**src/rtl/span_pkg.sv**
```systemverilog
// Shared types and constants for the position netting loader and its
// saturating adder: table slot layout, quantity limits and FSM states.
package span_pkg;

    localparam int SLOTS = 8;
    localparam int QTY_W = 16;
    localparam int MAT_W = 8;

    typedef logic signed [QTY_W-1:0] qty_t;
    typedef logic [MAT_W-1:0]        mat_t;

    typedef struct packed {
        logic occupied;
        mat_t mat;
        qty_t qty;
    } slot_t;

    // Symmetric clamp so the downstream negate of any stored value still fits.
    localparam qty_t QTY_SAT_MAX = 16'h7FFF;
    localparam qty_t QTY_SAT_MIN = 16'h8001;

    typedef enum logic [1:0] {
        COLLECT,
        PRESENT,
        CLEAR
    } state_t;

endpackage

```
**src/rtl/span_sat_add.sv**
```systemverilog
// Combinational signed saturating adder; clamps to the symmetric range
// [QTY_SAT_MIN, QTY_SAT_MAX] and flags any clamp.
module span_sat_add
    import span_pkg::*;
(
    input  qty_t a,
    input  qty_t b,
    output qty_t sum,
    output logic sat
);

    localparam logic signed [QTY_W:0] WIDE_MAX = {1'b0, QTY_SAT_MAX};
    localparam logic signed [QTY_W:0] WIDE_MIN = {1'b1, QTY_SAT_MIN};

    logic signed [QTY_W:0] wide;

    always_comb begin
        wide = {a[QTY_W-1], a} + {b[QTY_W-1], b};
        sum  = wide[QTY_W-1:0];
        sat  = 1'b0;
        if (wide > WIDE_MAX) begin
            sum = QTY_SAT_MAX;
            sat = 1'b1;
        end else if (wide < WIDE_MIN) begin
            sum = QTY_SAT_MIN;
            sat = 1'b1;
        end
    end

endmodule

```
**src/rtl/position_netting_loader.sv**
```systemverilog
// Nets a serial stream of trade records into a table of maturity slots and
// presents the table as a held parallel frame followed by a zero frame.
module position_netting_loader
    import span_pkg::*;
#(
    parameter int HOLD_CYCLES = 8
) (
    input  logic                         clk,
    input  logic                         reset,
    input  logic                         trade_valid,
    output logic                         trade_ready,
    input  logic [MAT_W-1:0]             trade_maturity,
    input  logic [QTY_W-1:0]             trade_qty,
    input  logic                         trade_last,
    output logic [SLOTS-1:0][QTY_W-1:0]  position,
    output logic [SLOTS-1:0][MAT_W-1:0]  maturity,
    output logic                         frame_valid,
    output logic                         err_full,
    output logic                         err_sat
);

    localparam int IDX_W  = $clog2(SLOTS);
    localparam int HOLD_W = (HOLD_CYCLES > 1) ? $clog2(HOLD_CYCLES) : 1;

    state_t             state;
    state_t             next_state;
    slot_t              slots     [SLOTS];
    slot_t              slots_new [SLOTS];
    logic               hit;
    logic               free_found;
    logic [IDX_W-1:0]   hit_idx;
    logic [IDX_W-1:0]   free_idx;
    qty_t               add_a;
    qty_t               add_sum;
    logic               add_sat;
    logic               accept;
    logic               hold_done;
    logic               full_new;
    logic               sat_new;
    logic [HOLD_W-1:0]  hold_count;

    // Descending scan so the lowest matching / free index wins.
    always_comb begin
        hit        = 1'b0;
        hit_idx    = '0;
        free_found = 1'b0;
        free_idx   = '0;
        for (int i = SLOTS - 1; i >= 0; i--) begin
            if (slots[i].occupied && (slots[i].mat == trade_maturity)) begin
                hit     = 1'b1;
                hit_idx = IDX_W'(i);
            end
            if (!slots[i].occupied) begin
                free_found = 1'b1;
                free_idx   = IDX_W'(i);
            end
        end
    end

    // A freshly allocated slot goes through the adder with a zero base.
    assign add_a = hit ? slots[hit_idx].qty : '0;

    span_sat_add u_sat_add (
        .a   (add_a),
        .b   (trade_qty),
        .sum (add_sum),
        .sat (add_sat)
    );

    always_comb begin
        slots_new = slots;
        full_new  = err_full;
        sat_new   = err_sat;
        if (hit) begin
            slots_new[hit_idx].qty = add_sum;
            sat_new                = err_sat | add_sat;
        end else if (free_found) begin
            slots_new[free_idx].occupied = 1'b1;
            slots_new[free_idx].mat      = trade_maturity;
            slots_new[free_idx].qty      = add_sum;
            sat_new                      = err_sat | add_sat;
        end else begin
            full_new = 1'b1;
        end
    end

    assign hold_done = (hold_count == HOLD_W'(HOLD_CYCLES - 1));

    always_ff @(posedge clk or negedge reset) begin
        if (!reset) begin
            state <= COLLECT;
        end else begin
            state <= next_state;
        end
    end

    always_comb begin
        next_state = state;
        case (state)
            COLLECT: if (accept && trade_last) next_state = PRESENT;
            PRESENT: if (hold_done)            next_state = CLEAR;
            CLEAR:                             next_state = COLLECT;
            default:                           next_state = COLLECT;
        endcase
    end

    always_comb begin
        trade_ready = (state == COLLECT);
        accept      = trade_valid && trade_ready;
    end

    // Leaving PRESENT wipes table, outputs and errors so CLEAR shows a zero frame.
    always_ff @(posedge clk or negedge reset) begin
        if (!reset) begin
            for (int i = 0; i < SLOTS; i++) begin
                slots[i] <= '0;
            end
            position    <= '0;
            maturity    <= '0;
            frame_valid <= 1'b0;
            err_full    <= 1'b0;
            err_sat     <= 1'b0;
            hold_count  <= '0;
        end else begin
            case (state)
                COLLECT: begin
                    if (accept) begin
                        slots    <= slots_new;
                        err_full <= full_new;
                        err_sat  <= sat_new;
                        if (trade_last) begin
                            for (int i = 0; i < SLOTS; i++) begin
                                position[i] <= slots_new[i].occupied ? slots_new[i].qty : '0;
                                maturity[i] <= slots_new[i].occupied ? slots_new[i].mat : '0;
                            end
                            frame_valid <= 1'b1;
                            hold_count  <= '0;
                        end
                    end
                end
                PRESENT: begin
                    if (hold_done) begin
                        for (int i = 0; i < SLOTS; i++) begin
                            slots[i] <= '0;
                        end
                        position    <= '0;
                        maturity    <= '0;
                        frame_valid <= 1'b0;
                        err_full    <= 1'b0;
                        err_sat     <= 1'b0;
                        hold_count  <= '0;
                    end else begin
                        hold_count <= hold_count + 1'b1;
                    end
                end
                CLEAR: begin
                    hold_count <= '0;
                end
                default: begin
                    hold_count <= '0;
                end
            endcase
        end
    end

endmodule

```
**config.mk**
```make
export PLATFORM = asap7
export DESIGN_NAME = position_netting_loader
export DESIGN_NICKNAME = d
export VERILOG_FILES = /design/src/rtl/span_pkg.sv /design/src/rtl/span_sat_add.sv /design/src/rtl/position_netting_loader.sv
export SDC_FILE = /design/constraint.sdc
export NUM_CORES = 1
export LEC_CHECK = 0
export ABC_CLOCK_PERIOD_IN_PS = 920
export BUFFER_PORTS_ARGS = -buffer_cell BUFx2_ASAP7_75t_R
export CAP_MARGIN = 40
export CORE_MARGIN = 1.2
export CORE_UTILIZATION = 42
export CORNER = BC
export DETAILED_ROUTE_END_ITERATION = 10
export GPL_TIMING_DRIVEN = 0
export PLACE_DENSITY = 0.62
export SLEW_MARGIN = 20
export SYNTH_ARGS = -nofsm -noshare
export SYNTH_HDL_FRONTEND = slang
export SYNTH_SLANG_ARGS = --single-unit
```
**constraint.sdc**
```tcl
# times in ps, capacitances in fF
create_clock -name clk -period 920 [get_ports clk]
set_input_delay 184 -clock clk [delete_from_list [all_inputs] [get_ports clk]]
set_output_delay 184 -clock clk [all_outputs]
set_load 1 [all_outputs]
```
==> results of run 1 <==
-- worst max-delay path, delay by kind of cell --
kind,cells,cell delay [ps]
buffers and inverters,7,231
AND/OR/NAND/NOR,7,190
adder cells (fa/ha/maj),4,149
AO/OA/AOI/OAI,3,75
XOR/XNOR,2,64
-- path summary, 6_finish.rpt --
kind,endpoint,slack (ps),cells past startpoint
max in group asynchronous,slots[42],640,3
worst min register to register,slots[60],39,1
min in group asynchronous,position[109],112,1
worst max register to register,position[103],135,23
worst max-delay path,position[103],55,23
worst min-delay path,slots[60],39,1
-- final cells by class --
cell class | count | area (sq um) | share of cell area [%]
clock inverters | 13 | 2.39 | 0.595
clock buffers | 29 | 8.14 | 2.02
repair buffers | 222 | 17.3 | 4.30
inverters | 332 | 14.5 | 3.61
multi-input cells | 1454 | 166 | 41.3
plain buffers | 204 | 16.6 | 4.13
tie cells | 400 | 17.5 | 4.35
flip-flops and latches | 400 | 152 | 37.7
well taps | 266 | 7.76 | 1.93
-- layer usage --
metal / vias up / track usage [%] / wire length, microns
M1: 9316 / - / -
M2: 16400 / 30.4 / 3780
M3: 2715 / 31.1 / 6130
M4: 453 / 4.75 / 1630
M5: 13 / 3.86 / 566
M6: 9 / 0.0319 / 5
M7: - / 0.223 / 25
-- cell families after synthesis --
family / Yosys count
compound gates: 868
simple gates: 484
other cells: 1
fa+ha+maj: 20
xor+xnor: 82
flops: 400
buf+inv: 536
-- state kept, by name, summed over array words and instances (netlist names) --
register / flops
position: 128
err_sat: 1
frame_valid: 1
err_full: 1
maturity: 64
slots: 200
hold_count: 3
state: 2
-- cells in the mapped netlist (44+ instances only) --
master	count
AO22x1	85
DFFASRHQNx1	400
OR2x2	45
NOR2x1	81
AO32x1	97
OR3x1	74
OA211x2	86
XNOR2x2	51
AO21x1	212
NAND2x1	121
OA21x2	70
INVx1	332
BUFx2	173
AND2x2	61
AOI21x1	44
OAI22x1	132
-- power breakdown --
group | leakage (nW) | total (mW) | internal, mW | switching, mW
logic | 153 | 1.51 | 0.647 | 0.862
registers | 40.9 | 1.01 | 0.810 | 0.203
clock network | 9.28 | 0.524 | 0.263 | 0.262
==> out/metrics.csv, run 1 <==
stage;metric;value;unit
sta;period_minus_slack;865;ps
place;place_congestion;0.710;
clock_tree;cts-root-buf;BUFx8;
routing;vias;28900;
routing;wl_per_cell;3.66;microns
final_layout;nets;3068;
sta;period_share;94.1;%
pwr;ir_drop;2.65;mV
floorplanning;num_rows;106;
critical_path;cpPeakStageDelay;75;ps
min_path;worstHoldStart;slots[60];
routing;viasPerCell;8.72;
place;dp_hpwl;9230;microns
global_routing;grt_pass1_wl;16700;microns
synthesis;async_reset_ff_share;100;%
clock_tree;cts.sinks;400;
sta;fin_worst_skew;14.8;ps
critical_path;start_kind;primary input;
critical_path;slowest_stage;FAx1;
clock_tree;post_cts_resized;0;
global_routing;overflow;0;
floorplanning;core_area;822;sq um
flow_run;maxCapViolCount;0;
synthesis;synth_area_per_cell;0.146;sq um
synthesis;synth_comb_area_leader;compound AO/OA/AOI/OAI gates;
final_layout;fin_area;402;sq um
sta;hold_violations;0;
sta;finalSetupViolations;0;
final_layout;final_cells;3320;
synthesis;synth_largest_area_cell;DFFASRHQNx1;
sta;setup_ws;54.6;ps
sta;maxSlewViolCount;0;
final_layout;final_cell_mix;DFFASRHQNx1, TIEHIx1, BUFx2, INVx1, AO21x1;
min_path;hp-class;flip-flop to flip-flop;
place;placed_cells;3278;
synthesis;synthesis.area;349;sq um
clock_tree;clk_pin_slew;16;ps
synthesis;ys_types;53;
clock_tree;clockBufferDepth;3;
floorplanning;die_x;31.2;microns
final_layout;diodes;0;
critical_path;cp_data_arrival_time;924;ps
synthesis;synth.area.top_cells;DFFASRHQNx1, OAI22x1, AO21x1, INVx1, BUFx2;
critical_path;cp_max_fo;10;
final_layout;layout-drive-gt1-share;28.6;%
final_layout;fill_cells;4189;
synthesis;yosys_register_bits;400;
sta;setup_tns;0;ps
critical_path;cp_common_cell;BUFx2;
clock_tree;postCtsHoldBufs;0;
final_layout;fin_util;48.9;%
pwr;p_total;3.05;mW
routing;ant_nets;0;
critical_path;end_kind;flip-flop;
synthesis;yosys.area_share.adder;0.794;%
critical_path;r2r-start;slots[118];
critical_path;critical_path_class;primary input to flip-flop;
sta;tightest_slew;262;ps
synthesis;yosysWarnings;1;
place;port_buffers;218;
global_routing;grt_max_degree;98;
routing;drcViolationCount;0;
global_routing;grt_usage;14.4;%
sta;maxSlewHeadroom;18.1;%
critical_path;crit_required;978;ps
place;dp_worst_setup_slack;1.44;ps
synthesis;synth-simple-area-share;12.9;%
global_routing;grt_pass1_vias;24500;
clock_tree;insertion_delay;82;ps
synthesis;synth-compound-area-share;30.0;%
synthesis;yosysSeqAreaShare;43.5;%
pwr;power_density;7580;mW/mm^2
clock_tree;postCtsSetupBuffers;0;
floorplanning;die_h;31.2;microns
sta;hold_slack;38.7;ps
sta;rsz0062_at_grt;false;
place;placed_area;391;sq um
sta;max_freq;1160;MHz
final_layout;areaGrowthSynthToFinish;15.2;%
routing;totalWireLength;12100;microns
floorplanning;dieArea;975;sq um
synthesis;synth_top_cell_area_share;43.5;%
clock_tree;cts_buffers;24;
synthesis;synth_xor_xnor_area_share;3.83;%
synthesis;synth_ff_type;DFFASRHQNx1;
floorplanning;ios;224;
floorplanning;start_util;42.4;%
routing;first_pass_iters;4;
routing;initialDrtViolationCount;958;
clock_tree;cts_tree;done;
critical_path;startpoint;trade_maturity[0];
status;outcome;complete, no violations;
clock_tree;htree_levels;1;
critical_path;path_cells;BUFx2, BUFx3, XNOR2x2, OR3x1, OR3x1, BUFx2, AND4x1, BUFx2, AND2x2, AOI211x1, XNOR2x2, OR4x1, OR3x1, NAND2x1, AO21x1, MAJx2, MAJx2, FAx1, BUFx2, MAJx2, BUFx2, INVx1, AO21x1;
synthesis;synth_cells;2391;
pwr;leakagePower;203;nW
(Power assumes the default switching activity.)
==> run 2, diff against run 1 <==
ABC_CLOCK_PERIOD_IN_PS = 720   (was 920)
CORE_UTILIZATION = 35   (was 42)
PLACE_DENSITY = 0.56   (was 0.62)
clock period = 720 ps   (was 920 ps; I/O delays follow)
==> out/metrics.csv, run 2 (synthesis results as in run 1) <==
stage;metric;value;unit;change
final_layout;final_cell_mix;DFFASRHQNx1, TIEHIx1, BUFx2, INVx1, AO21x1;;
critical_path;cp_data_arrival_time;775;ps;-149 ps
sta;max_freq;1390;MHz;
flow_run;maxCapViolCount;0;;unchanged
clock_tree;cts-root-buf;BUFx8;;
sta;finalSetupViolations;0;;unchanged
final_layout;fin_util;41.2;%;-7.7 points
sta;period_share;99.6;%;
critical_path;cp_max_fo;10;;unchanged
place;dp_worst_setup_slack;-155;ps;-157 ps
floorplanning;die_h;34.0;microns;+8.8%
place;dp_hpwl;9700;microns;+5.2%
global_routing;grt_max_degree;103;;+5.1%
place;placed_cells;3303;;+0.76%
pwr;p_sw_share;43.6;%;about the same
pwr;internal-power;2.21;mW;+29%
sta;maxSlewHeadroom;32.7;%;+15 points
floorplanning;core_area;986;sq um;+20%
final_layout;area.sequential;152;sq um;unchanged
final_layout;layout-drive-gt1-share;29.7;%;+1.1 points
routing;wl_per_cell;3.78;microns;+3.3%
place;port_buffers;218;;unchanged
sta;tightest_slew;215;ps;-47.0 ps
final_layout;areaGrowthSynthToFinish;16.5;%;
routing;ant_nets;0;;unchanged
sta;hold_violations;0;;unchanged
sta;rsz0062_at_grt;false;;
routing;initialDrtViolationCount;740;;-23%
final_layout;top_regs;slots (200), position (128), maturity (64);;
place;place_congestion;0.656;;-7.6%
global_routing;grt_pass1_wl;17400;microns;+4.2%
critical_path;crit_required;778;ps;-201 ps
routing;viasPerCell;8.59;;-1.4%
final_layout;top_register;slots;;
sta;hold_slack;38.9;ps;+0.140 ps
clock_tree;cts_buffers;24;;unchanged
routing;drcViolationCount;0;;unchanged
global_routing;grt_usage;12.7;%;-1.7 points
routing;first_pass_iters;5;;+1
min_path;hp-class;flip-flop to flip-flop;;
clock_tree;cts_tree;done;;
sta;fin_worst_skew;8.57;ps;-6.23 ps
pwr;power_frac_comb;49.9;%;+0.4 points
pwr;p_switching;1.71;mW;+29%
final_layout;fin_area;406;sq um;+1.1%
critical_path;end_kind;flip-flop;;
global_routing;grt_pass1_vias;24700;;+0.69%
final_layout;largest_reg_flops;200;;unchanged
clock_tree;clk_pin_slew;16;ps;about the same
sta;setup_ws;2.60;ps;-52.0 ps
final_layout;final_cells;3376;;+1.7%
critical_path;start_kind;primary input;;
final_layout;diodes;0;;unchanged
clock_tree;htree_levels;1;;unchanged
routing;vias;29000;;+0.23%
floorplanning;start_util;35.4;%;-7.0 points
final_layout;multi_input_area;166;sq um;+0.25%
critical_path;critical_path_class;primary input to flip-flop;;
place;placed_area;392;sq um;+0.22%
clock_tree;cts.sinks;400;;unchanged
pwr;p_clk_share;17.0;%;-0.2 points
sta;setup_tns;0;ps;unchanged
final_layout;nets;3099;;+1.0%
floorplanning;ios;224;;unchanged
sta;period_minus_slack;717;ps;
pwr;ir_drop;3.09;mV;+17%
sta;maxSlewViolCount;0;;unchanged
pwr;p_seq_share;33.1;%;about the same
final_layout;fill_cells;4914;;+17%
floorplanning;dieArea;0.00115;sq mm;+18%
clock_tree;insertion_delay;77;ps;-5 ps
routing;totalWireLength;12800;microns;+5.0%
pwr;leakagePower;208;nW;+2.4%
floorplanning;num_rows;116;;+9.4%
global_routing;overflow;0;;unchanged
pwr;p_total;3.92;mW;+29%
floorplanning;die_x;34.0;microns;+8.8%
pwr;power_density;9640;mW/mm^2;+27%
status;outcome;complete, no violations;;
clock_tree;clockBufferDepth;3;;unchanged
run 2: cell types whose count changed in the layout (fill, tap and decap cells not counted), sizes merged:
cell     delta
CKINVDC     -2
BUF        +30
INV         +3
run 2: final timing paths:
| kind | from | end | slack (ps) | depth (start not counted) |
|---|---|---|---|---|
| worst max-delay path | trade_maturity[2] | position[3] | 3 | 27 |
| worst min-delay path | slots[183] | slots[183] | 39 | 1 |
| worst max register to register | slots[118] | slots[128] | 44 | 26 |
| worst min register to register | slots[183] | slots[183] | 39 | 1 |
| max in group asynchronous | reset | slots[122] | 436 | 3 |
| min in group asynchronous | reset | slots[85] | 74 | 1 |
run 2: timing repair:
item / in CTS / in global routing
setup buffers: 10 / 23
endpoints found under the setup margin: 238 / 116
resized for setup: 19 / 18
hold buffers: 0 / 0
pin swaps: 7 / 12
endpoints found under the hold margin: 0 / 0
run 2: final cells by class:
class / count / share of cell area, %
multi-input cells: 1454 / 41.0
flip-flops and latches: 400 / 37.3
repair buffers: 255 / 5.04
tie cells: 400 / 4.31
plain buffers: 202 / 4.21
inverters: 332 / 3.59
well taps: 291 / 2.09
clock buffers: 28 / 2.00
clock inverters: 14 / 0.488
run 2: layer usage:
| metal | track usage [%] | up-vias | wire, microns |
|---|---|---|---|
| M7 | 0 | - | 0 |
| M6 | 0 | 2 | 2 |
| M5 | 3.30 | 8 | 547 |
| M4 | 4.19 | 376 | 1610 |
| M3 | 27.0 | 2594 | 6370 |
| M2 | 27.7 | 16700 | 4220 |
| M1 | - | 9375 | - |
run 2: power by group through the flow:
stage	sequential (mW)	combinational (mW)	clock, mW
final	1.30	1.95	0.668
after global routing	1.31	2.02	0.696
after CTS	1.29	1.93	0.671
after detailed placement	1.31	1.92	0
after global placement	1.32	1.90	0
after floorplan	1.25	1.46	0
run 2: critical path: stages:
cell      delay [ps]
BUFx2             18
BUFx6f            19
XNOR2x2           25
OR3x2             29
OR3x1             25
BUFx4f            19
AND4x2            25
AND2x2            20
AO32x1            24
AOI221x1          28
AND2x2            26
XNOR2x2           30
OR4x1             29
OR3x1             27
NAND2x1           15
AO21x1            16
MAJx2             20
MAJx2             24
FAx1              30
BUFx3             18
BUFx3             14
BUFx3             15
AND2x2            18
BUFx6f            17
BUFx6f            13
AOI21x1           36
AO21x1            23
==> run 3, diff against run 2 <==
CORE_UTILIZATION = 53   (was 35)
PLACE_DENSITY = 0.78   (was 0.56)
==> out/metrics.csv, run 3 (synthesis results as in run 1) <==
stage;metric;value;unit;change
sta;max_freq;1370;MHz;-1.4%
floorplanning;die_h;28.1;microns;-17%
final_layout;multi_input_area;166;sq um;about the same
floorplanning;ios;224;;unchanged
floorplanning;die_x;28.1;microns;-17%
sta;hold_violations;0;;unchanged
min_path;hp-class;flip-flop to flip-flop;;
final_layout;fin_area;402;sq um;-1.0%
sta;maxSlewViolCount;0;;unchanged
routing;wl_per_cell;3.43;microns;-9.1%
routing;totalWireLength;11300;microns;-11%
pwr;p_sw_share;43.2;%;-0.39 points
place;place_congestion;0.706;;+7.7%
critical_path;cp_common_cell;OR3x1;;
routing;initialDrtViolationCount;912;;+23%
final_layout;final_cell_mix;DFFASRHQNx1, TIEHIx1, BUFx2, INVx1, AO21x1;;
place;placed_area;391;sq um;-0.41%
pwr;ir_drop;3.32;mV;+7.7%
status;violations;negative setup slack;;
global_routing;grt_pass1_wl;16000;microns;-8.3%
final_layout;top_regs;slots (200), position (128), maturity (64);;
status;outcome;complete, but fails checks;;
sta;fin_worst_skew;10.0;ps;+1.46 ps
critical_path;end_kind;flip-flop;;
routing;first_pass_iters;5;;unchanged
place;dp_hpwl;8700;microns;-10%
global_routing;grt_pass1_vias;25100;;+1.6%
critical_path;crit_required;784;ps;+7 ps
clock_tree;postCtsHoldBufs;0;;unchanged
clock_tree;insertion_delay;76;ps;about the same
routing;drcViolationCount;0;;unchanged
sta;maxSlewHeadroom;32.7;%;about the same
flow_run;maxCapViolCount;0;;unchanged
pwr;power_frac_comb;50.0;%;about the same
sta;setup_tns;-32.9;ps;-32.9 ps
final_layout;area.sequential;152;sq um;unchanged
pwr;p_clk_share;16.4;%;-0.6 points
final_layout;largest_reg_flops;200;;unchanged
sta;finalSetupViolations;20;;+20
clock_tree;clk_pin_slew;14;ps;-2 ps
place;dp_worst_setup_slack;-137;ps;+18.4 ps
sta;setup_ws;-7.90;ps;-10.5 ps
final_layout;nets;3083;;-0.52%
critical_path;cp_max_fo;10;;unchanged
sta;period_share;101;%;+1.5 points
clock_tree;cts-root-buf;BUFx8;;
final_layout;top_register;slots;;
pwr;p_switching;1.66;mW;-2.6%
critical_path;start_kind;primary input;;
critical_path;path_cells;BUFx2, BUFx6f, XNOR2x2, OR3x1, OR3x1, BUFx3, BUFx3, AND2x2, AO22x1, OA33x2, AO21x1, OA211x2, AO221x1, AND2x2, NAND2x1, AO21x1, MAJx2, MAJx2, FAx1, INVx1, NAND2x1, OR3x1, OA211x2, AO22x1;;
clock_tree;cts.sinks;400;;unchanged
final_layout;fill_cells;3336;;-32%
sta;period_minus_slack;728;ps;+10.5 ps
global_routing;overflow;0;;unchanged
floorplanning;start_util;53.7;%;+18 points
final_layout;diodes;0;;unchanged
floorplanning;dieArea;787;sq um;-32%
pwr;internal-power;2.19;mW;-1.0%
critical_path;critical_path_class;primary input to flip-flop;;
routing;viasPerCell;8.80;;+2.3%
final_layout;final_cells;3304;;-2.1%
global_routing;grt_max_degree;96;;-6.8%
pwr;p_total;3.85;mW;-1.7%
clock_tree;htree_levels;1;;unchanged
clock_tree;clockBufferDepth;3;;unchanged
pwr;leakagePower;205;nW;-1.3%
floorplanning;num_rows;94;;-19%
routing;vias;29100;;+0.17%
routing;ant_nets;0;;unchanged
sta;tightest_slew;215;ps;-0.0285 ps
final_layout;layout-drive-gt1-share;29.1;%;-0.58 points
critical_path;cp_data_arrival_time;792;ps;+17 ps
place;placed_cells;3248;;-1.7%
pwr;p_seq_share;33.6;%;+0.5 points
critical_path;cpPeakStageDelay;59;ps;+24 ps
pwr;power_density;9580;mW/mm^2;-0.68%
clock_tree;cts_tree;done;;
critical_path;slowest_stage;INVx1;;
clock_tree;cts_buffers;22;;-8.3%
place;port_buffers;218;;unchanged
global_routing;grt_usage;16.6;%;+3.8 points
floorplanning;core_area;650;sq um;-34%
final_layout;areaGrowthSynthToFinish;15.3;%;
## run 3: changes by cell type in the layout (fill, tap and decap cells not counted), sizes merged
cell,before,now
BUF,485,474
CKINVDC,3,2
INV,343,338
## run 3: timing repair
| item | in CTS | in global routing |
|---|---|---|
| endpoints found under the setup margin | 230 | 158 |
| setup buffers | 6 | 13 |
| pin swaps | 3 | 9 |
| hold endpoints to repair | 0 | 0 |
| cloned | 0 | 0 |
| gates resized for setup | 12 | 12 |
## run 3: worst paths after layout
path                                   start             to  slack [ps]  depth (start not counted)
setup / recovery           trade_maturity[0]   position[48]          -8                         24
hold / removal                  position[52]   position[52]          39                          1
setup reg to reg                   slots[46]     slots[100]          38                         22
hold reg to reg                 position[52]   position[52]          39                          1
max in group asynchronous              reset   maturity[58]         465                          3
min in group asynchronous              reset  position[108]          76                          1
## run 3: layout make-up
type	instances	area share, %
multi-input combinational	1454	41.4
sequential	400	37.7
timing repair buffer	241	4.71
tie	400	4.35
buffer	202	4.20
inverter	332	3.63
clock buffer	31	2.00
tap	236	1.71
clock inverter	8	0.308
## run 3: layer usage
metal / part of all wire [%] / track usage (%) / wire length [microns]
M2: 26 / 33.9 / 2950
M3: 49 / 34.7 / 5590
M4: 18 / 6.39 / 2050
M5: 6.0 / 5.85 / 681
M6: 0.19 / 0.0856 / 22
M7: 0.41 / 0.551 / 46
## run 3: power groups by stage
stage	Clock [mW]	Combinational, mW	Sequential, mW
2_1_floorplan	0	1.46	1.25
3_3_place_gp	0	1.85	1.31
3_5_place_dp	0	1.88	1.31
4_1_cts	0.626	1.89	1.29
5_1_grt	0.649	1.98	1.30
6_report	0.631	1.92	1.29
## run 3: metrics by stage
step | util, % | hold WS [ps]
finish | 61.9 | 38.9
detailed placement | 60.1 | 38.8
CTS | 61.7 | 38.9
global route | 61.9 | 40.2
global placement | 59.9 | 38.3
floorplan | - | 37.3
## run 3: worst max-delay path, delay by kind of cell
family | cells | cell delay (ps)
xor gates and xnor gates | 1 | 27
and+or+nand+nor | 7 | 174
adders and majority gates | 3 | 64
AOI/OAI and AO/OA | 8 | 212
buffers and inverters | 5 | 148
